This run uses the ASAP7 PDK with modified .lib files. The gates' delay, capacitance and power values were changed, so the results differ from those of the original ASAP7. The other PDK files (.lef, .gds, wire RC) are unchanged.

$ cat src/rtl/instr_issue_unit_if.sv
// Bus between the instruction issue unit, instruction memory and the control unit.
// master = issue unit side, slave = memory/control environment side.
interface instr_issue_unit_if #(
   parameter int ADDR_W = 8
);
   logic [ADDR_W-1:0] imem_addr;
   logic [31:0]       imem_rdata;
   logic [5:0]        op_code;
   logic [5:0]        func_code;
   logic [15:0]       imm16;
   logic              issue_valid;
   logic              branch;
   logic              alu_zero;
   logic              pc_we;
   logic              mem_done;

   modport master (
      output imem_addr, op_code, func_code, imm16, issue_valid,
      input  imem_rdata, branch, alu_zero, pc_we, mem_done
   );

   modport slave (
      input  imem_addr, op_code, func_code, imm16, issue_valid,
      output imem_rdata, branch, alu_zero, pc_we, mem_done
   );
endinterface

$ cat src/rtl/instr_issue_unit.sv
// Instruction fetch/issue sequencer: FETCH -> WAIT_RD -> ISSUE, with MEM_WAIT and HALT.
// Optional MEM_WAIT timeout fault is built only when ISSUE_TIMEOUT_EN is defined.
module instr_issue_unit #(
   parameter int ADDR_W         = 8,
   parameter int TIMEOUT_CYCLES = 16
) (
   input  logic                clk,
   input  logic                rst_n,
   instr_issue_unit_if.master  bus,
   output logic                halted,
   output logic [15:0]         instr_count,
   output logic                fault
);
   typedef enum logic [2:0] {
      S_FETCH    = 3'd0,
      S_WAIT_RD  = 3'd1,
      S_ISSUE    = 3'd2,
      S_MEM_WAIT = 3'd3,
      S_HALT     = 3'd4
   } state_t;

   state_t            state_reg;
   state_t            state_next;
   logic [ADDR_W-1:0] pc_reg;
   logic [5:0]        op_reg;
   logic [5:0]        func_reg;
   logic [15:0]       imm_reg;
   logic              halted_reg;
   logic [15:0]       count_reg;

   logic              halt_op;
   logic              timeout_hit;
   logic              issue_valid_c;
   logic              load_instr;
   logic              pc_advance;
   logic              take_branch;
   logic              retire;
   logic              set_halt;
   logic              set_fault;
   logic [ADDR_W-1:0] imm_sext;
   logic [ADDR_W-1:0] pc_plus1;
   logic [ADDR_W-1:0] branch_target;

   assign halt_op = (op_reg == 6'h3F);

   // Sign-extend (or truncate) imm16 to the PC width so the target wraps like the PC.
   genvar gi;
   generate
      for (gi = 0; gi < ADDR_W; gi++) begin : g_sext
         if (gi < 16) begin : g_low
            assign imm_sext[gi] = imm_reg[gi];
         end else begin : g_high
            assign imm_sext[gi] = imm_reg[15];
         end
      end
   endgenerate

   assign pc_plus1      = pc_reg + ADDR_W'(1);
   assign branch_target = pc_plus1 + imm_sext;

`ifdef ISSUE_TIMEOUT_EN
   localparam logic [7:0] WAIT_LIMIT = 8'(TIMEOUT_CYCLES - 1);

   logic [7:0] wait_cnt_reg;
   logic       fault_reg;

   assign timeout_hit = (wait_cnt_reg == WAIT_LIMIT);

   // Counter is zeroed in ISSUE so it always starts from 0 on MEM_WAIT entry.
   always_ff @(posedge clk or negedge rst_n) begin
      if (!rst_n) begin
         wait_cnt_reg <= 8'd0;
         fault_reg    <= 1'b0;
      end else begin
         if (state_reg == S_ISSUE) begin
            wait_cnt_reg <= 8'd0;
         end else if (state_reg == S_MEM_WAIT) begin
            wait_cnt_reg <= wait_cnt_reg + 8'd1;
         end
         if (set_fault) begin
            fault_reg <= 1'b1;
         end
      end
   end

   assign fault = fault_reg;
`else
   assign timeout_hit = 1'b0;
   assign fault       = 1'b0;
`endif

   always_ff @(posedge clk or negedge rst_n) begin
      if (!rst_n) begin
         state_reg <= S_FETCH;
      end else begin
         state_reg <= state_next;
      end
   end

   always_comb begin
      state_next = state_reg;
      case (state_reg)
         S_FETCH:   state_next = S_WAIT_RD;
         S_WAIT_RD: state_next = S_ISSUE;
         S_ISSUE: begin
            if (halt_op) begin
               state_next = S_HALT;
            end else if (bus.pc_we) begin
               state_next = S_FETCH;
            end else begin
               state_next = S_MEM_WAIT;
            end
         end
         S_MEM_WAIT: begin
            // A completion arriving on the limit cycle still retires normally.
            if (bus.mem_done) begin
               state_next = S_FETCH;
            end else if (timeout_hit) begin
               state_next = S_HALT;
            end
         end
         S_HALT:    state_next = S_HALT;
         default:   state_next = S_FETCH;
      endcase
   end

   always_comb begin
      issue_valid_c = 1'b0;
      load_instr    = 1'b0;
      pc_advance    = 1'b0;
      take_branch   = 1'b0;
      retire        = 1'b0;
      set_halt      = 1'b0;
      set_fault     = 1'b0;
      case (state_reg)
         S_WAIT_RD: load_instr = 1'b1;
         S_ISSUE: begin
            issue_valid_c = 1'b1;
            if (halt_op) begin
               retire   = 1'b1;
               set_halt = 1'b1;
            end else if (bus.pc_we) begin
               retire      = 1'b1;
               pc_advance  = 1'b1;
               take_branch = bus.branch & bus.alu_zero;
            end
         end
         S_MEM_WAIT: begin
            if (bus.mem_done) begin
               retire     = 1'b1;
               pc_advance = 1'b1;
            end else if (timeout_hit) begin
               set_fault = 1'b1;
               set_halt  = 1'b1;
            end
         end
         default: ;
      endcase
   end

   always_ff @(posedge clk or negedge rst_n) begin
      if (!rst_n) begin
         pc_reg     <= '0;
         op_reg     <= 6'd0;
         func_reg   <= 6'd0;
         imm_reg    <= 16'd0;
         halted_reg <= 1'b0;
         count_reg  <= 16'd0;
      end else begin
         if (load_instr) begin
            op_reg   <= bus.imem_rdata[31:26];
            func_reg <= bus.imem_rdata[5:0];
            imm_reg  <= bus.imem_rdata[15:0];
         end
         if (pc_advance) begin
            pc_reg <= take_branch ? branch_target : pc_plus1;
         end
         if (retire) begin
            count_reg <= count_reg + 16'd1;
         end
         if (set_halt) begin
            halted_reg <= 1'b1;
         end
      end
   end

   assign bus.imem_addr   = pc_reg;
   assign bus.op_code     = op_reg;
   assign bus.func_code   = func_reg;
   assign bus.imm16       = imm_reg;
   assign bus.issue_valid = issue_valid_c;
   assign halted          = halted_reg;
   assign instr_count     = count_reg;
endmodule

$ cat src/flat_wrapper.sv
// flat-port wrapper written by rule: the top's interface ports become plain ports
module instr_issue_unit_flat 
#(
   parameter int ADDR_W         = 8,
   parameter int TIMEOUT_CYCLES = 16
)
  (clk, rst_n, halted, instr_count, fault, bus_imem_addr, bus_op_code, bus_func_code, bus_imm16, bus_issue_valid, bus_imem_rdata, bus_branch, bus_alu_zero, bus_pc_we, bus_mem_done);
  instr_issue_unit_if #(.ADDR_W(ADDR_W)) bus_i ();
  input  logic clk;
  input  logic rst_n;
  output logic halted;
  output logic [15:0] instr_count;
  output logic fault;
  output wire logic [$bits(bus_i.imem_addr)-1:0] bus_imem_addr;
  output wire logic [$bits(bus_i.op_code)-1:0] bus_op_code;
  output wire logic [$bits(bus_i.func_code)-1:0] bus_func_code;
  output wire logic [$bits(bus_i.imm16)-1:0] bus_imm16;
  output wire logic [$bits(bus_i.issue_valid)-1:0] bus_issue_valid;
  input wire logic [$bits(bus_i.imem_rdata)-1:0] bus_imem_rdata;
  input wire logic [$bits(bus_i.branch)-1:0] bus_branch;
  input wire logic [$bits(bus_i.alu_zero)-1:0] bus_alu_zero;
  input wire logic [$bits(bus_i.pc_we)-1:0] bus_pc_we;
  input wire logic [$bits(bus_i.mem_done)-1:0] bus_mem_done;
  assign bus_imem_addr = bus_i.imem_addr;
  assign bus_op_code = bus_i.op_code;
  assign bus_func_code = bus_i.func_code;
  assign bus_imm16 = bus_i.imm16;
  assign bus_issue_valid = bus_i.issue_valid;
  assign bus_i.imem_rdata = bus_imem_rdata;
  assign bus_i.branch = bus_branch;
  assign bus_i.alu_zero = bus_alu_zero;
  assign bus_i.pc_we = bus_pc_we;
  assign bus_i.mem_done = bus_mem_done;
  instr_issue_unit #(.ADDR_W(ADDR_W), .TIMEOUT_CYCLES(TIMEOUT_CYCLES)) u_core (.clk(clk), .rst_n(rst_n), .bus(bus_i), .halted(halted), .instr_count(instr_count), .fault(fault));
endmodule
$ cat config.mk
export PLATFORM = asap7
export DESIGN_NAME = instr_issue_unit_flat
export DESIGN_NICKNAME = d
export VERILOG_FILES = /design/src/rtl/instr_issue_unit_if.sv /design/src/rtl/instr_issue_unit.sv /design/src/flat_wrapper.sv
export SDC_FILE = /design/constraint.sdc
export NUM_CORES = 1
export LEC_CHECK = 0
export BUFFER_PORTS_ARGS = -buffer_cell BUFx2_ASAP7_75t_R
export CAP_MARGIN = 0
export CORE_MARGIN = 1
export CORE_UTILIZATION = 58
export CORNER = TC
export CTS_CLUSTER_DIAMETER = 40
export DETAILED_ROUTE_END_ITERATION = 10
export GPL_TIMING_DRIVEN = 0
export PLACE_DENSITY_LB_ADDON = 0.25
export SYNTH_ARGS = -nofsm -noshare
export SYNTH_HDL_FRONTEND = slang
export SYNTH_SLANG_ARGS = --single-unit
export TC_NLDM_LIB_FILES = /design/modified/asap7sc7p5t_AO_RVT_TT_nldm_211120.lib /design/modified/asap7sc7p5t_INVBUF_RVT_TT_nldm_220122.lib /design/modified/asap7sc7p5t_OA_RVT_TT_nldm_211120.lib /design/modified/asap7sc7p5t_SIMPLE_RVT_TT_nldm_211120.lib /design/modified/asap7sc7p5t_SEQ_RVT_TT_nldm_220123.lib
$ cat constraint.sdc
# times in ps, capacitances in fF
create_clock -name clk -period 780 [get_ports clk]
set_clock_uncertainty 20 [all_clocks]
set_input_delay 156 -clock clk [delete_from_list [all_inputs] [get_ports clk]]
set_output_delay 156 -clock clk [all_outputs]
set_load 1 [all_outputs]
$ cat asap7_excerpts/config.mk
# From asap7/config.mk (excerpt)
# The design's config.mk overrides what is set with ?=.
export DONT_USE_CELLS          = *x1p*_ASAP7* *xp*_ASAP7*
export DONT_USE_CELLS          += SDF* ICG*
export IO_PLACER_H             ?= M4
export IO_PLACER_V             ?= M5
export PLACE_DENSITY ?= 0.60
export MIN_ROUTING_LAYER       ?= M2
export MIN_CLK_ROUTING_LAYER   ?= M4
export MAX_ROUTING_LAYER       ?= M7
$ cat asap7_excerpts/tech.lef
# From asap7/lef/asap7_tech_1x_201209.lef (excerpt)
LAYER M1
  TYPE ROUTING ;
  DIRECTION VERTICAL ;
  PITCH 0.036 ;
  WIDTH 0.018 ;
END M1
LAYER M2
  TYPE ROUTING ;
  DIRECTION HORIZONTAL ;
  WIDTH 0.018 ;
  PITCH 0.045 0.036 ;
END M2
LAYER M3
  TYPE ROUTING ;
  DIRECTION VERTICAL ;
  PITCH 0.036 ;
  WIDTH 0.018 ;
END M3
LAYER M4
  TYPE ROUTING ;
  DIRECTION HORIZONTAL ;
  PITCH 0.048 ;
  WIDTH 0.024 ;
END M4
LAYER M5
  TYPE ROUTING ;
  DIRECTION VERTICAL ;
  PITCH 0.048 ;
  WIDTH 0.024 ;
END M5
LAYER M6
  TYPE ROUTING ;
  DIRECTION HORIZONTAL ;
  PITCH 0.064 ;
  WIDTH 0.032 ;
END M6
LAYER M7
  TYPE ROUTING ;
  DIRECTION VERTICAL ;
  PITCH 0.064 ;
  WIDTH 0.032 ;
  TYPE ROUTING ;
  DIRECTION VERTICAL ;
END M7
# From asap7/lef/asap7sc7p5t_28_R_1x_220121a.lef (excerpt)
SITE asap7sc7p5t
  CLASS CORE ;
  SIZE 0.054 BY 0.270 ;
END asap7sc7p5t
$ cat asap7_excerpts/setRC.tcl
# From asap7/setRC.tcl (excerpt)
# kohm/um and fF/um, for estimates until the routed wires are extracted.
set_layer_rc -layer M2 -resistance 4.62311E-02 -capacitance 1.84542E-01
set_layer_rc -layer M3 -resistance 3.63251E-02 -capacitance 1.53955E-01
set_layer_rc -layer M4 -resistance 2.03083E-02 -capacitance 1.89434E-01
set_layer_rc -layer M5 -resistance 1.93005E-02 -capacitance 1.71593E-01
set_layer_rc -layer M6 -resistance 1.18619E-02 -capacitance 1.76146E-01
set_layer_rc -layer M7 -resistance 1.25311E-02 -capacitance 1.47030E-01
set_wire_rc -signal -resistance 3.23151E-02 -capacitance 1.73323E-01
set_wire_rc -clock -resistance 5.13971E-02 -capacitance 1.44549E-01
$ cat asap7_excerpts/modified/cells.lib
/* modified .lib: these are not the original PDK's values */
/* Excerpt of the modified library that the flow read. Cells: for some kinds of gate, the type with
   the most total area after synthesis of run 1. It also covers part of the worst setup path after
   layout of run 1. Some of that path's arcs have their delay table, with only the index points near
   the path's slews and loads. Where several tables fit an arc's edges, the slowest sets its delay;
   tables that set no delay on this path are left out. Further tables are examples, with their first
   few index points only. All files have the units and conditions of the first. Everything else is
   left out. */
/* /design/modified/asap7sc7p5t_AO_RVT_TT_nldm_211120.lib (modified) */
library (asap7sc7p5t_AO_RVT_TT_nldm_211120) {
  delay_model : table_lookup;
  capacitive_load_unit (1,ff);
  leakage_power_unit : "1pW";
  time_unit : "1ps";
  voltage_unit : "1V";
  nom_voltage : 0.7;
  lu_table_template (delay_template_7x7_x1) {
    variable_1 : input_net_transition;
    variable_2 : total_output_net_capacitance;
  }
  power_lut_template (power_template_7x7_x1) {
    variable_1 : input_transition_time;
    variable_2 : total_output_net_capacitance;
  }
  cell (AO21x1_ASAP7_75t_R) {
    area : 0.08748;
    leakage_power () {
      value : 311.826;
    }
    pin (Y) {
      direction : output;
      function : "(A1 * A2) + (B)";
      max_capacitance : 46.08;
      internal_power () {
        related_pin : "B";
        when : "(!A1 * !A2)";
        rise_power (power_template_7x7_x1) {
          index_1 ("5, 10, 20");
          index_2 ("0.72, 1.44, 2.88");
          values ( \
            "0.0768147, 0.0798958, 0.0824182", \
            "0.0736531, 0.0765601, 0.0791753", \
            "0.0705554, 0.0730054, 0.0763055" \
          );
        }
      }
    }
    pin (A1) {
      direction : input;
      capacitance : 0.422579;
    }
    pin (A2) {
      direction : input;
      capacitance : 0.433215;
    }
    pin (B) {
      direction : input;
      capacitance : 0.43376;
    }
  }
  cell (AOI22x1_ASAP7_75t_R) {
    area : 0.1458;
    pin (Y) {
      direction : output;
      function : "(!A1 * !B1) + (!A1 * !B2) + (!A2 * !B1) + (!A2 * !B2)";
      max_capacitance : 46.08;
      timing () {
        related_pin : "B1";
        timing_sense : negative_unate;
        timing_type : combinational;
        when : "(!A1 * !A2 * B2)";
        cell_fall (delay_template_7x7_x1) {
          index_1 ("5, 10, 20");
          index_2 ("0.72, 1.44, 2.88, 5.76");
          values ( \
            "6.65297, 8.16206, 11.1489, 17.0731", \
            "7.52191, 9.03967, 12.0298, 17.964", \
            "9.05256, 10.6905, 13.7809, 19.6698" \
          );
        }
      }
    }
    pin (A1) {
      direction : input;
      capacitance : 0.81415;
    }
    pin (A2) {
      direction : input;
      capacitance : 0.916157;
    }
    pin (B1) {
      direction : input;
      capacitance : 0.742866;
    }
    pin (B2) {
      direction : input;
      capacitance : 0.852226;
    }
  }
}
/* /design/modified/asap7sc7p5t_INVBUF_RVT_TT_nldm_220122.lib (modified) */
library (asap7sc7p5t_INVBUF_RVT_TT_nldm_211120) {
  lu_table_template (delay_template_7x7_x1) {
    variable_1 : input_net_transition;
    variable_2 : total_output_net_capacitance;
  }
  cell (BUFx2_ASAP7_75t_R) {
    area : 0.0729;
    leakage_power () {
      value : 236.017;
    }
    pin (Y) {
      direction : output;
      function : "A";
      max_capacitance : 92.16;
      timing () {
        related_pin : "A";
        timing_sense : positive_unate;
        timing_type : combinational;
        cell_rise (delay_template_7x7_x1) {
          index_1 ("5, 10");
          index_2 ("1.44, 2.88");
          values ( \
            "9.94068, 11.8869", \
            "10.9842, 12.8895" \
          );
        }
      }
    }
    pin (A) {
      direction : input;
      capacitance : 0.491537;
    }
  }
  cell (INVx1_ASAP7_75t_R) {
    area : 0.04374;
    leakage_power () {
      value : 72.6455;
    }
    pin (Y) {
      direction : output;
      function : "!A";
      max_capacitance : 46.08;
      timing () {
        related_pin : "A";
        timing_sense : negative_unate;
        timing_type : combinational;
        cell_rise (delay_template_7x7_x1) {
          index_1 ("5, 10, 20");
          index_2 ("0.72, 1.44, 2.88");
          values ( \
            "5.31851, 7.57776, 11.9931", \
            "6.69851, 8.94424, 13.3309", \
            "8.92676, 11.7568, 16.2967" \
          );
        }
      }
    }
    pin (A) {
      direction : input;
      capacitance : 0.533138;
    }
  }
}
/* /design/modified/asap7sc7p5t_OA_RVT_TT_nldm_211120.lib (modified) */
library (asap7sc7p5t_OA_RVT_TT_nldm_211120) {
  lu_table_template (delay_template_7x7_x1) {
    variable_1 : input_net_transition;
    variable_2 : total_output_net_capacitance;
  }
  cell (OAI21x1_ASAP7_75t_R) {
    area : 0.11664;
    leakage_power () {
      value : 250.752;
    }
    pin (Y) {
      direction : output;
      function : "(!A1 * !A2) + (!B)";
      max_capacitance : 46.08;
      timing () {
        related_pin : "A1";
        timing_sense : negative_unate;
        timing_type : combinational;
        cell_rise (delay_template_7x7_x1) {
          index_1 ("5, 10");
          index_2 ("0.72, 1.44");
          values ( \
            "6.71554, 8.56791", \
            "7.70159, 9.57255" \
          );
        }
      }
    }
    pin (A1) {
      direction : input;
      capacitance : 0.901044;
    }
    pin (A2) {
      direction : input;
      capacitance : 0.771523;
    }
    pin (B) {
      direction : input;
      capacitance : 1.01306;
    }
  }
}
/* /design/modified/asap7sc7p5t_SIMPLE_RVT_TT_nldm_211120.lib (modified) */
library (asap7sc7p5t_SIMPLE_RVT_TT_nldm_211120) {
  lu_table_template (delay_template_7x7_x1) {
    variable_1 : input_net_transition;
    variable_2 : total_output_net_capacitance;
  }
  power_lut_template (power_template_7x7_x1) {
    variable_1 : input_transition_time;
    variable_2 : total_output_net_capacitance;
  }
  cell (AND2x2_ASAP7_75t_R) {
    area : 0.08748;
    leakage_power () {
      value : 354.993;
    }
    pin (Y) {
      direction : output;
      function : "(A * B)";
      max_capacitance : 92.16;
      timing () {
        related_pin : "B";
        timing_sense : positive_unate;
        timing_type : combinational;
        cell_rise (delay_template_7x7_x1) {
          index_1 ("5, 10");
          index_2 ("1.44, 2.88");
          values ( \
            "17.2548, 20.4697", \
            "18.7274, 21.9362" \
          );
        }
      }
    }
    pin (A) {
      direction : input;
      capacitance : 0.478493;
    }
    pin (B) {
      direction : input;
      capacitance : 0.521059;
    }
  }
  cell (FAx1_ASAP7_75t_R) {
    area : 0.20412;
    leakage_power () {
      value : 343.746;
    }
    pin (CON) {
      direction : output;
      function : "(!A * !B) + (!A * !CI) + (!B * !CI)";
      max_capacitance : 46.08;
      timing () {
        related_pin : "A";
        timing_sense : negative_unate;
        timing_type : combinational;
        cell_rise (delay_template_7x7_x1) {
          index_1 ("5, 10");
          index_2 ("0.72, 1.44, 2.88");
          values ( \
            "11.0747, 14.3234, 20.7853", \
            "11.9972, 15.2769, 21.7309" \
          );
        }
      }
    }
    pin (SN) {
      direction : output;
      function : "(A * B * !CI) + (A * !B * CI) + (!A * B * CI) + (!A * !B * !CI)";
      max_capacitance : 46.08;
    }
    pin (A) {
      direction : input;
      capacitance : 1.66253;
    }
    pin (B) {
      direction : input;
      capacitance : 1.81701;
    }
    pin (CI) {
      direction : input;
      capacitance : 1.35996;
    }
  }
  cell (NAND2x1_ASAP7_75t_R) {
    area : 0.08748;
    leakage_power () {
      value : 132.291;
    }
    pin (Y) {
      direction : output;
      function : "(!A) + (!B)";
      max_capacitance : 46.08;
      timing () {
        related_pin : "A";
        timing_sense : negative_unate;
        timing_type : combinational;
        cell_rise (delay_template_7x7_x1) {
          index_1 ("5, 10, 20");
          index_2 ("0.72, 1.44");
          values ( \
            "6.12249, 7.87137", \
            "7.13457, 8.94086", \
            "9.29291, 11.0652" \
          );
        }
      }
    }
    pin (A) {
      direction : input;
      capacitance : 0.693128;
    }
    pin (B) {
      direction : input;
      capacitance : 0.693232;
    }
  }
  cell (NOR2x1_ASAP7_75t_R) {
    area : 0.08748;
    leakage_power () {
      value : 226.493;
    }
    pin (Y) {
      direction : output;
      function : "(!A * !B)";
      max_capacitance : 46.08;
      timing () {
        related_pin : "A";
        timing_sense : negative_unate;
        timing_type : combinational;
        cell_rise (delay_template_7x7_x1) {
          index_1 ("5, 10");
          index_2 ("0.72, 1.44, 2.88");
          values ( \
            "5.88756, 7.66735, 11.1736", \
            "6.84139, 8.63524, 12.1597" \
          );
        }
      }
    }
    pin (A) {
      direction : input;
      capacitance : 0.710966;
    }
    pin (B) {
      direction : input;
      capacitance : 0.722198;
    }
  }
  cell (OR3x1_ASAP7_75t_R) {
    area : 0.08748;
    pin (Y) {
      direction : output;
      function : "(A) + (B) + (C)";
      max_capacitance : 46.08;
      timing () {
        related_pin : "C";
        timing_sense : positive_unate;
        timing_type : combinational;
        cell_fall (delay_template_7x7_x1) {
          index_1 ("20, 40, 80");
          index_2 ("2.88, 5.76");
          values ( \
            "34.1711, 42.8198", \
            "37.3331, 45.9574", \
            "42.0723, 50.8465" \
          );
        }
      }
    }
    pin (A) {
      direction : input;
      capacitance : 0.402226;
    }
    pin (B) {
      direction : input;
      capacitance : 0.376082;
    }
    pin (C) {
      direction : input;
      capacitance : 0.376277;
    }
  }
  cell (OR4x1_ASAP7_75t_R) {
    area : 0.10206;
    leakage_power () {
      value : 160.777;
    }
    pin (Y) {
      direction : output;
      function : "(A) + (B) + (C) + (D)";
      max_capacitance : 46.08;
      timing () {
        related_pin : "D";
        timing_sense : positive_unate;
        timing_type : combinational;
        cell_fall (delay_template_7x7_x1) {
          index_1 ("5, 10, 20, 40, 80");
          index_2 ("0.72, 1.44, 2.88, 5.76");
          values ( \
            "30.8062, 34.2256, 39.7687, 49.0494", \
            "31.6551, 35.064, 40.6062, 49.8901", \
            "33.2212, 36.6476, 42.1893, 51.4673", \
            "36.0874, 39.5039, 45.0174, 54.2926", \
            "40.2009, 43.7241, 49.4563, 58.8831" \
          );
        }
      }
    }
    pin (A) {
      direction : input;
      capacitance : 0.405399;
    }
    pin (B) {
      direction : input;
      capacitance : 0.375261;
    }
    pin (C) {
      direction : input;
      capacitance : 0.372488;
    }
    pin (D) {
      direction : input;
      capacitance : 0.385718;
    }
  }
  cell (TIEHIx1_ASAP7_75t_R) {
    area : 0.04374;
    leakage_power () {
      value : 2.03425;
    }
    pin (H) {
      direction : output;
      function : "1";
    }
  }
  cell (XNOR2x1_ASAP7_75t_R) {
    area : 0.17496;
    pin (Y) {
      direction : output;
      function : "(A * B) + (!A * !B)";
      max_capacitance : 46.08;
      timing () {
        related_pin : "B";
        timing_sense : negative_unate;
        timing_type : combinational;
        when : "!A";
        cell_rise (delay_template_7x7_x1) {
          index_1 ("10, 20");
          index_2 ("0.72, 1.44");
          values ( \
            "9.08721, 11.3984", \
            "11.0388, 13.508" \
          );
        }
      }
    }
    pin (A) {
      direction : input;
      capacitance : 1.44358;
    }
    pin (B) {
      direction : input;
      capacitance : 1.44053;
    }
  }
  cell (XNOR2x2_ASAP7_75t_R) {
    area : 0.16038;
    leakage_power () {
      value : 560.593;
    }
    pin (Y) {
      direction : output;
      function : "(A * B) + (!A * !B)";
      max_capacitance : 92.16;
      internal_power () {
        related_pin : "B";
        when : "!A";
        rise_power (power_template_7x7_x1) {
          index_1 ("5, 10");
          index_2 ("1.44, 2.88");
          values ( \
            "0.46031, 0.467677", \
            "0.456588, 0.46365" \
          );
        }
      }
    }
    pin (A) {
      direction : input;
      capacitance : 0.924022;
    }
    pin (B) {
      direction : input;
      capacitance : 0.893331;
    }
  }
}
/* /design/modified/asap7sc7p5t_SEQ_RVT_TT_nldm_220123.lib (modified) */
library (asap7sc7p5t_SEQ_RVT_TT_nldm_220123) {
  lu_table_template (delay_template_7x7) {
    variable_1 : input_net_transition;
    variable_2 : total_output_net_capacitance;
  }
  power_lut_template (passive_power_template_7x1) {
    variable_1 : input_transition_time;
  }
  cell (DFFASRHQNx1_ASAP7_75t_R) {
    area : 0.37908;
    leakage_power () {
      value : 380.893;
    }
    pin (QN) {
      direction : output;
      function : "IQN";
      max_capacitance : 46.08;
      timing () {
        related_pin : "CLK";
        timing_sense : non_unate;
        timing_type : rising_edge;
        cell_rise (delay_template_7x7) {
          index_1 ("5, 10, 20");
          index_2 ("0.72, 1.44, 2.88");
          values ( \
            "43.0802, 47.437, 54.6013", \
            "44.529, 48.8843, 56.0535", \
            "47.3475, 51.7174, 58.8789" \
          );
        }
      }
    }
    pin (CLK) {
      direction : input;
      capacitance : 0.361061;
      internal_power () {
        when : "(!D * !RESETN * !SETN * !QN)";
        rise_power (passive_power_template_7x1) {
          index_1 ("5, 10, 20");
          values ( \
            "0.18157, 0.179593, 0.176275" \
          );
        }
      }
    }
    pin (D) {
      direction : input;
      capacitance : 0.43811;
    }
    pin (RESETN) {
      direction : input;
      capacitance : 0.577036;
    }
    pin (SETN) {
      direction : input;
      capacitance : 0.841971;
    }
    ff (IQN,IQNN) {
      clear : "!SETN";
      clocked_on : "CLK";
      next_state : "!D";
      preset : "!RESETN";
    }
  }
}
# results with the modified .lib
* Use of the excerpt's cells after synthesis of run 1 *
instances and area
  cell              number  area (um^2)
  DFFASRHQNx1       50      18.954
  XNOR2x2           23      3.689
  AO21x1            33      2.887
  BUFx2             39      2.843
  INVx1             52      2.274
  NOR2x1            25      2.187
  AND2x2            14      1.225
  OAI21x1           8       0.933
  OR4x1             8       0.816
  NAND2x1           9       0.787
  OR3x1             8       0.700
  XNOR2x1           3       0.525
  FAx1              2       0.408
  AOI22x1           1       0.146
  TIEHIx1           1       0.044
  other types (19)  43      4.724
  total             319     43.142

* Worst setup path after layout of run 1, arc by arc *
With extracted wires. A load is pins plus wire; the timer also models wire resistance, so a delay can differ from the table's value at that load.

start of the path
  path type = input -> register
  input arrival = 156.0 ps

arcs
  cell     pins     transitions   input wire delay (ps)  input slew (ps)  fanout  output load (fF)  cell delay (ps)  arrival at the output (ps)
  BUFx2    A to Y   rise to rise  0.1                    0.2              3       1.73              9.3              165.4
  AND2x2   B to Y   rise to rise  0.1                    7.0              2       1.57              18.1             183.6
  AO21x1   B to Y   rise to rise  0.1                    11.1             1       0.78              11.6             195.2
  AOI22x1  B1 to Y  rise to fall  0.0                    8.7              4       2.84              11.6             206.9
  OR4x1    D to Y   fall to fall  0.2                    19.4             6       4.40              46.4             253.6
  OR5x1    D to Y   fall to fall  0.4                    34.8             3       2.40              50.2             304.1
  OR3x1    C to Y   fall to fall  0.3                    24.4             5       3.38              36.3             340.7
  OR4x1    D to Y   fall to fall  0.1                    25.6             1       1.63              38.1             378.9
  XNOR2x1  B to Y   fall to rise  0.2                    17.6             1       0.60              10.2             389.2

end of the path
  data arrival time = 389.3 ps
  data required time = 775.3 ps
  slack = 386.0 ps

# results with the modified .lib
==> results of run 1 <==
==> power by group through the flow <==
| stage | logic (µW) | clock network (µW) | registers [µW] |
|---|---|---|---|
| after floorplan | 197 | 0 | 100 |
| after CTS | 255 | 29.8 | 104 |
| final | 253 | 29.5 | 105 |
| after detailed placement | 254 | 0 | 106 |
| after global placement | 250 | 0 | 104 |
| after global routing | 267 | 31.8 | 107 |
==> layout make-up <==
cell class | count | share of cell area (%)
multi-input cells | 174 | 35.2
clock inverters | 1 | 0.163
plain buffers | 40 | 5.48
flip-flops and latches | 50 | 35.4
well taps | 62 | 3.38
repair buffers | 81 | 11.0
clock buffers | 6 | 0.817
inverters | 53 | 4.36
tie cells | 51 | 4.17
==> layer usage <==
layer,wire length (µm),global-route usage [%]
M2,263,17.6
M5,42,3.40
M6,0,0
M4,82,3.81
M7,0,0
M3,371,17.5
==> cells by family after synthesis <==
family	count (synthesis)	synth area share (%)
AO/OA/AOI/OAI	59	14.1
XOR/XNOR	27	10.1
adder cells (fa/ha/maj)	5	1.86
buffers and inverters	93	12.2
flip-flops	50	43.9
other	2	0.203
AND/OR/NAND/NOR	83	17.6
==> worst paths after layout <==
path / start / to / slack, ps / cells past startpoint
setup reg to reg: u_core.state_reg[0] / u_core.instr_count[15] / 431 / 9
max in group asynchronous: rst_n / u_core.bus.imem_addr[7] / 598 / 1
min in group asynchronous: rst_n / u_core.instr_count[3] / 114 / 1
setup / recovery: bus_mem_done / u_core.instr_count[15] / 386 / 9
hold reg to reg: u_core.instr_count[15] / u_core.instr_count[15] / 30 / 2
hold / removal: u_core.instr_count[15] / u_core.instr_count[15] / 30 / 2
==> cell usage in the layout (no fill, tap or decap), drive strengths merged, types with 2 or more instances in the layout <==
| cell | instances |
|---|---|
| OR4 | 8 |
| INV | 54 |
| AO32 | 2 |
| OAI21 | 8 |
| FA | 2 |
| AOI21 | 3 |
| BUF | 127 |
| AO21 | 33 |
| NOR2 | 25 |
| MAJ | 3 |
| OR3 | 8 |
| NAND2 | 9 |
| OR2 | 8 |
| TIEHI | 50 |
| OA211 | 3 |
| OR5 | 2 |
| AND2 | 14 |
| AND3 | 7 |
| DFFASRHQN | 50 |
| OA21 | 4 |
| XNOR2 | 26 |
==> per-stage QoR <==
step / hold slack, ps / utilization, % / cell area (µm²) / total power [µW]
6_report: 29.9 / 74.5 / 53.5 / 387
5_1_grt: 31.2 / 74.5 / 53.5 / 406
4_1_cts: 30.5 / 74.5 / 53.5 / 389
3_5_place_dp: 31.0 / 73.7 / 53.0 / 359
3_3_place_gp: 30.5 / 73.7 / 53.0 / 355
2_1_floorplan: 31.6 / - / 45.3 / 298
==> worst max-delay path, cell delays in order <==
cell     delay (ps)
BUFx2             9
AND2x2           18
AO21x1           12
AOI22x1          12
OR4x1            46
OR5x1            50
OR3x1            36
OR4x1            38
XNOR2x1          10
==> summary.txt, run 1 <==
Status
  – Run status: finished clean

Logic synthesis
  – Post-synthesis sequential area ratio: a little over two fifths
  – Synth warn: 1
  – Synth area leader: DFFASRHQNx1
  – Cells after synthesis: roughly 320
  – Avg Cell Area, Syn: around 0.14 µm²
  – Leading register cell type out of synthesis: DFFASRHQNx1
  – Yosys top cell area share: a little over two fifths
  – Top cells by area, synth: DFFASRHQNx1 (44%), XNOR2x2 (8.6%), AO21x1 (6.7%), BUFx2 (6.6%), INVx1 (5.3%)
  – Yosys cell types: 34
  – Top-count cell post-synth: INVx1
  – Mapped Area: 43.1 µm²
  – Async SR Flop Fraction: 100%
  – Post-synth top cells: INVx1 (52), DFFASRHQNx1 (50), BUFx2 (39)
  – Synth Register Bits: 50

Critical path
  – CP Launch Type: input port
  – Worst Setup End Kind: register
  – WS Path Type: input port to register
  – Critical path arrival: ~390 ps
  – CP Data Required Time: 775 ps
  – Critical path fanouts, max: 6

Drt
  – Routed WL per cell: 1.47 µm
  – Post-route ant nets: 0
  – DR vias/cell: between 5 and 6
  – WL final: roughly 760 µm
  – 1st-iter DRT viols: 80
  – Residual DRC count: 0
  – Via count: between 3000 and 4000
  – First-pass DRT Iterations: 6

Pwr
  – Sw Ratio: between 30% and 40%
  – Int Power: 233 µW
  – Power per cell area: about 7200 mW/mm²
  – Maximum vdd drop: 1810 µV
  – Combinational power share: between 60% and 70%
  – Flop pwr share: a little over a quarter
  – Clk network pwr share: about 7.6%
  – Net Sw Power: about 150 µW
  – Static Leak: between 0.06 and 0.07 µW

Cells and area
  – Final non-filler cell total: 518
  – ANT cells: 0
  – Area of the multi-input gates: approximately 19 µm²
  – Fillers: ~400
  – Share of post-route cells with drive strength above 1: between 40% and 50%
  – Fin nets: 496
  – Reg area: roughly 19 µm²
  – P&R area growth vs syn: 24.1%

Place
  – HPWL after DPL: around 620 µm
  – Port buffer count: 81
  – GP Congestion: roughly 0.55
  – Placed cell count: roughly 500
  – Post-Place Setup Slack: roughly 350 ps

Timing
  – Slew margin rel.: 66.6%
  – Setup tns final: 0 ps
  – Fin crit share: 50.5%
  – Slew Limit Fails: 0
  – Max frequency: 2540 MHz
  – Final WS setup: 386 ps
  – Final hold vios: 0
  – Slew @ Worst Pin: around 110 ps
  – Final setup vio count: 0
  – Tmin final: ~400 ps
  – RSZ-0062 raised after global routing: false

Clock tree
  – Clock transition at path regs: ~22 ps
  – Cts repair resizes: 0
  – Post-CTS Setup Bufs: 0
  – CTS tree: built
  – Num CTS Buffers: 5
  – CTS Buffer Depth: 2
  – CTS Sinks: 50
  – # hold bufs at CTS: 0
  – Worst-Skew Late Latency: slightly above 30 ps
  – Clock Tree Root: BUFx2
  – H-tree depth: 2

Flow run
  – Maxcap violations: 0

GRT
  – Vias in the first global route: between 2000 and 3000
  – Largest net degree at the start of global routing: 51
  – Grt ovf: 0
  – First-pass GRT wire length: ~1.3 mm
  – All-Layer GR Usage: under 10%

Floorplan
  – Full die area: 113 µm²
  – IO Count: 93
  – Row Count: 31
  – Die Height: about 11 µm
  – Core area: a little over 70 µm²
  – Die Wd: between 10 and 15 µm
  – Starting Density: 60.0%

Min path
  – Hold Path Class: register to register
No activity file was read; power rests on OpenSTA's default activity.
==> run 2, diff against run 1 <==
CORE_UTILIZATION = 49   (was 58)
clock period = 320 ps   (was 780 ps; I/O delays follow)
# results with the modified .lib
==> run 2 against run 1 <==
Effect of this change: via count is 2.5% higher; hold slack worse by 11 ps; clock-buffer cell count stayed put; global-route usage is 1.1 points lower; utilization is 9.6 points lower; cell count is 4.8% higher; sequential power is 140% higher; non-clock buffer count is 18 higher; wire length is 0.26% higher; worst setup slack worse by 380 ps; total power grew to 2.6 times the previous value.
==> summary.txt, run 2 (synthesized netlist as in run 1, its figures left out) <==
Status
  – Run status: finished clean

Clock tree
  – CTS Buffer Depth: 2
  – Worst-Skew Late Latency: about 32 ps
  – # hold bufs at CTS: 0
  – Num CTS Buffers: 5
  – CTS tree: built
  – H-tree depth: 2
  – Clock transition at path regs: between 20 and 30 ps
  – CTS Sinks: 50
  – Clock Tree Root: BUFx2

Drt
  – Residual DRC count: 0
  – WL final: 762 µm
  – DR vias/cell: between 5 and 6
  – Routed WL per cell: about 1.4 µm
  – Via count: between 3000 and 4000
  – First-pass DRT Iterations: 4
  – 1st-iter DRT viols: between 60 and 70
  – Post-route ant nets: 0

Cells and area
  – P&R area growth vs syn: 29.0%
  – Area of the multi-input gates: around 19 µm²
  – Fillers: 520
  – Share of post-route cells with drive strength above 1: a little over two fifths
  – Most common cell after layout, fill and taps aside: BUFx2
  – Reg area: 19.0 µm²
  – Fin nets: just over 500
  – Commonest cells after routing, fill and taps aside: BUFx2 (123), INVx1 (51), DFFASRHQNx1 (50), TIEHIx1 (50), AO21x1 (33)
  – ANT cells: 0

Place
  – Port buffer count: 81
  – Post-Place Setup Slack: -17.9 ps
  – GP Congestion: approximately 0.58
  – HPWL after DPL: a little under 600 µm

Floorplan
  – Row Count: 34
  – IO Count: 93
  – Core area: ~86 µm²
  – Die Height: approximately 11 µm
  – Full die area: between 100 and 150 µm²
  – Die Wd: about 11 µm
  – Starting Density: between 50% and 60%

Flow run
  – Maxcap violations: 0

Timing
  – Final hold vios: 0
  – Slew Limit Fails: 0
  – Tmin final: 313 ps
  – Slew margin rel.: about two thirds
  – Hold_ws: roughly 18 ps
  – Max frequency: around 3200 MHz
  – Final setup vio count: 0
  – RSZ-0062 raised after global routing: true
  – Final WS setup: just over 7 ps
  – Slew @ Worst Pin: approximately 110 ps
  – Fin crit share: a little over nine tenths

Min path
  – Hold Path Class: input port to async pin

GRT
  – All-Layer GR Usage: 7.58%
  – First-pass GRT wire length: 1.27 mm
  – Vias in the first global route: 2983
  – Grt ovf: 0
  – Largest net degree at the start of global routing: 51

Pwr
  – Maximum vdd drop: around 4500 µV
  – Static Leak: around 0.074 µW
  – Power per cell area: around 18000 mW/mm²

Critical path
  – Worst Setup End Kind: register
  – Critical path arrival: between 300 and 400 ps
  – Critical path fanouts, max: 6
  – CP Data Required Time: roughly 320 ps
  – WS Path Type: register to register
  – Worst path cell trace: OR5x1 -> OR2x2 -> XNOR2x2 -> OR2x2 -> OA211x2 -> AO221x1 -> OR4x1 -> AND2x2 -> XNOR2x1
  – CP peak stage delay: about 66 ps
  – Cell family with most CP delay: simple AND/OR/NAND/NOR gates
  – CP Launch Type: register
  – CP most frequent cell: OR2x2
  – Critical path's slowest cell: DFFASRHQNx1
  – CP Buf/Inv Count: 0
run 2: final timing paths:
| kind | from | to | slack, ps | depth (start not counted) |
|---|---|---|---|---|
| min | rst_n | u_core.bus.op_code[3] | 18 | 1 |
| max | u_core.bus.imem_addr[2] | u_core.bus.imem_addr[7] | 7 | 9 |
| min in group clk | bus_mem_done | u_core.state_reg[1] | 25 | 3 |
| min reg2reg | u_core.bus.imem_addr[7] | u_core.bus.imem_addr[7] | 30 | 2 |
| max reg2reg | u_core.bus.imem_addr[2] | u_core.bus.imem_addr[7] | 7 | 9 |
| max in group asynchronous | rst_n | u_core.bus.imem_addr[3] | 227 | 1 |
run 2: final cells by class:
| type | count | share of cell area (%) |
|---|---|---|
| multi-input combinational | 174 | 33.9 |
| tie | 51 | 4.01 |
| tap | 68 | 3.56 |
| inverter | 53 | 4.22 |
| timing repair buffer | 100 | 13.8 |
| clock inverter | 2 | 0.341 |
| sequential | 50 | 34.1 |
| buffer | 39 | 5.16 |
| clock buffer | 6 | 0.969 |
run 2: routing by layer:
layer | vias to the layer above | track usage (%) | routed length, µm
M7 | - | 0 | 0
M6 | 0 | 0 | 0
M5 | 0 | 2.85 | 38
M4 | 45 | 3.55 | 83
M3 | 166 | 14.9 | 364
M2 | 1655 | 16.0 | 275
M1 | 1229 | - | -
run 2: timing repair:
item                                    4_1_cts  5_1_grt
setup buffers                                 9       10
gates resized for setup                       1        2
endpoints found under the setup margin        4        3
pin swaps                                     5       17
run 2: per-stage QoR:
| step | power, µW | std cells | instance area (µm²) | setup TNS [ps] | util, % |
|---|---|---|---|---|---|
| 5_1_grt | 1060 | 543 | 55.7 | -2.24 | 64.9 |
| 2_1_floorplan | 725 | 368 | 45.3 | 0 | - |
| 6_report | 1010 | 543 | 55.7 | 0 | 64.9 |
| 3_3_place_gp | 865 | 517 | 53.2 | -44.2 | 62.0 |
| 4_1_cts | 987 | 534 | 54.8 | 0 | 63.9 |
| 3_5_place_dp | 873 | 517 | 53.2 | -50.3 | 62.0 |
run 2: power breakdown:
group          switching [µW]  internal (µW)  total [µW]  leakage, µW
registers                62.6            185         247       0.0112
clock network            52.2           32.4        84.6      0.00133
logic                     271            404         676       0.0619
total                     386            622        1010       0.0744
==> run 3, diff against run 2 <==
MAX_ROUTING_LAYER = M5   (was default)
# results with the modified .lib
==> run 3 against run 2 <==
Effect of this change: cell area stayed put; cell count unchanged; largest power group unchanged; global-route usage increased by 2.3 points; highest routed layer unchanged; clock power about the same.
==> summary.txt, run 3 (synthesized netlist as in run 1, its figures left out) <==
Clock tree
  – H-tree depth: 2
  – CTS Buffer Depth: 2
  – CTS tree: built
  – Clock transition at path regs: about 26 ps
  – Num CTS Buffers: 5
  – Worst-Skew Late Latency: 32 ps
  – Clock Tree Root: BUFx2
  – CTS Sinks: 50

GRT
  – First-pass GRT wire length: between 1 and 1.5 mm
  – Routing usage on M3: roughly 15%
  – Vias in the first global route: 2984
  – Grt ovf: 0
  – Top Usage Layer GRT: M2
  – M4 Track Usage GR: under 10%
  – M2 Use GR: between 15 and 20%
  – All-Layer GR Usage: 9.87%
  – Largest net degree at the start of global routing: 51

Status
  – Run status: finished clean

Timing
  – Slew margin rel.: between 60% and 70%
  – Fin crit share: a little over nine tenths
  – Tmin final: 313 ps
  – Final setup vio count: 0
  – RSZ-0062 raised after global routing: true
  – Slew @ Worst Pin: 115 ps
  – Max frequency: about 3200 MHz
  – Final hold vios: 0
  – Slew Limit Fails: 0
  – Setup tns final: 0 ps

Critical path
  – WS Path Type: register to register
  – Critical path arrival: approximately 310 ps
  – CP Data Required Time: approximately 320 ps
  – Worst Setup End Kind: register
  – Worst R2R Start: u_core.bus.imem_addr[2]
  – FF-to-FF path depth: 9
  – Critical R2R Capture: u_core.bus.imem_addr[7]
  – Critical path fanouts, max: 6
  – CP Launch Type: register
  – FF-to-FF setup slack: roughly 6.7 ps

Floorplan
  – IO Count: between 90 and 100
  – Row Count: 34
  – Core area: roughly 86 µm²
  – Die Height: between 10 and 15 µm
  – Starting Density: 50.3%
  – Full die area: 130 µm²
  – Die Wd: about 11 µm

Place
  – Port buffer count: 81
  – GP Congestion: slightly below 0.6
  – HPWL after DPL: 587 µm
  – Post-placement cell area: 53.2 µm²

Pwr
  – Static Leak: approximately 0.074 µW
  – Maximum vdd drop: approximately 4500 µV
  – Power per cell area: about 18000 mW/mm²

Drt
  – Residual DRC count: 0
  – First-pass DRT Iterations: 4
  – Routed WL per cell: between 1 and 1.5 µm
  – 1st-iter DRT viols: 65
  – Via count: a little over 3000
  – Post-route ant nets: 0
  – WL final: ~770 µm
  – DR vias/cell: around 5.7

Cells and area
  – Most common cell after layout, fill and taps aside: BUFx2
  – Share of post-route cells with drive strength above 1: 43.8%
  – Area of the multi-input gates: ~19 µm²
  – Finished Cell Area: about 56 µm²
  – Commonest cells after routing, fill and taps aside: BUFx2 (123), INVx1 (51), DFFASRHQNx1 (50), TIEHIx1 (50), AO21x1 (33)
  – Fin nets: 514
  – ANT cells: 0
  – Reg area: between 15 and 20 µm²
  – Fillers: between 500 and 600
  – P&R area growth vs syn: 29.0%

Flow run
  – Maxcap violations: 0

Min path
  – Hold Path Class: input port to async pin
[run 3: through the flow]
step / hold slack (ps) / setup slack [ps] / total power [µW] / utilization [%] / std cells
floorplan: 26.2 / 0.0560 / 725 / - / 368
global placement: 30.4 / -16.1 / 865 / 62.0 / 517
detailed placement: 31.0 / -17.9 / 873 / 62.0 / 517
CTS: 23.9 / 0.260 / 987 / 63.9 / 534
global route: 21.8 / -2.24 / 1060 / 64.9 / 543
finish: 17.3 / 6.68 / 1010 / 64.9 / 543
[run 3: worst max-delay path: stages, from the launching register on]
cell	delay (ps)
DFFASRHQNx1	66
OR5x1	47
OR2x2	23
XNOR2x2	25
OR2x2	19
OA211x2	21
AO221x1	23
OR4x1	27
AND2x2	20
XNOR2x1	8
[run 3: layout make-up]
cell class / count / share of cell area (%)
sequential: 50 / 34.1
multi-input combinational: 174 / 33.9
timing repair buffer: 100 / 13.8
buffer: 39 / 5.16
inverter: 53 / 4.22
tie: 51 / 4.01
tap: 68 / 3.56
clock buffer: 6 / 0.969
clock inverter: 2 / 0.341
[run 3: worst max-delay path by stage]
| stage | from | to | cells past startpoint |
|---|---|---|---|
| after floorplan | u_core.state_reg[0] | u_core.instr_count[15] | 9 |
| after CTS | u_core.bus.imem_addr[0] | u_core.bus.imem_addr[7] | 11 |
| after global placement | u_core.state_reg[0] | u_core.instr_count[15] | 9 |
| final | u_core.bus.imem_addr[2] | u_core.bus.imem_addr[7] | 9 |
| after detailed placement | u_core.state_reg[0] | u_core.instr_count[15] | 9 |
| after global routing | u_core.bus.imem_addr[2] | u_core.bus.imem_addr[7] | 9 |
[run 3: repair_timing]
action / in CTS / in global routing
endpoints found under the setup margin: 4 / 3
resized for setup: 1 / 2
setup buffers: 9 / 10
hold buffers: 0 / 0
pin swaps: 5 / 17
[run 3: power breakdown]
| part | internal (µW) | switching (µW) | total, µW |
|---|---|---|---|
| registers | 185 | 62.4 | 247 |
| logic | 404 | 271 | 676 |
| clock network | 32.4 | 52.3 | 84.8 |
| total | 622 | 386 | 1010 |
[run 3: per-layer routing]
| layer | wire length, µm | part of all wire (%) |
|---|---|---|
| M7 | 0 | 0 |
| M6 | 0 | 0 |
| M5 | 39 | 5.1 |
| M4 | 68 | 8.9 |
| M3 | 370 | 48 |
| M2 | 287 | 38 |
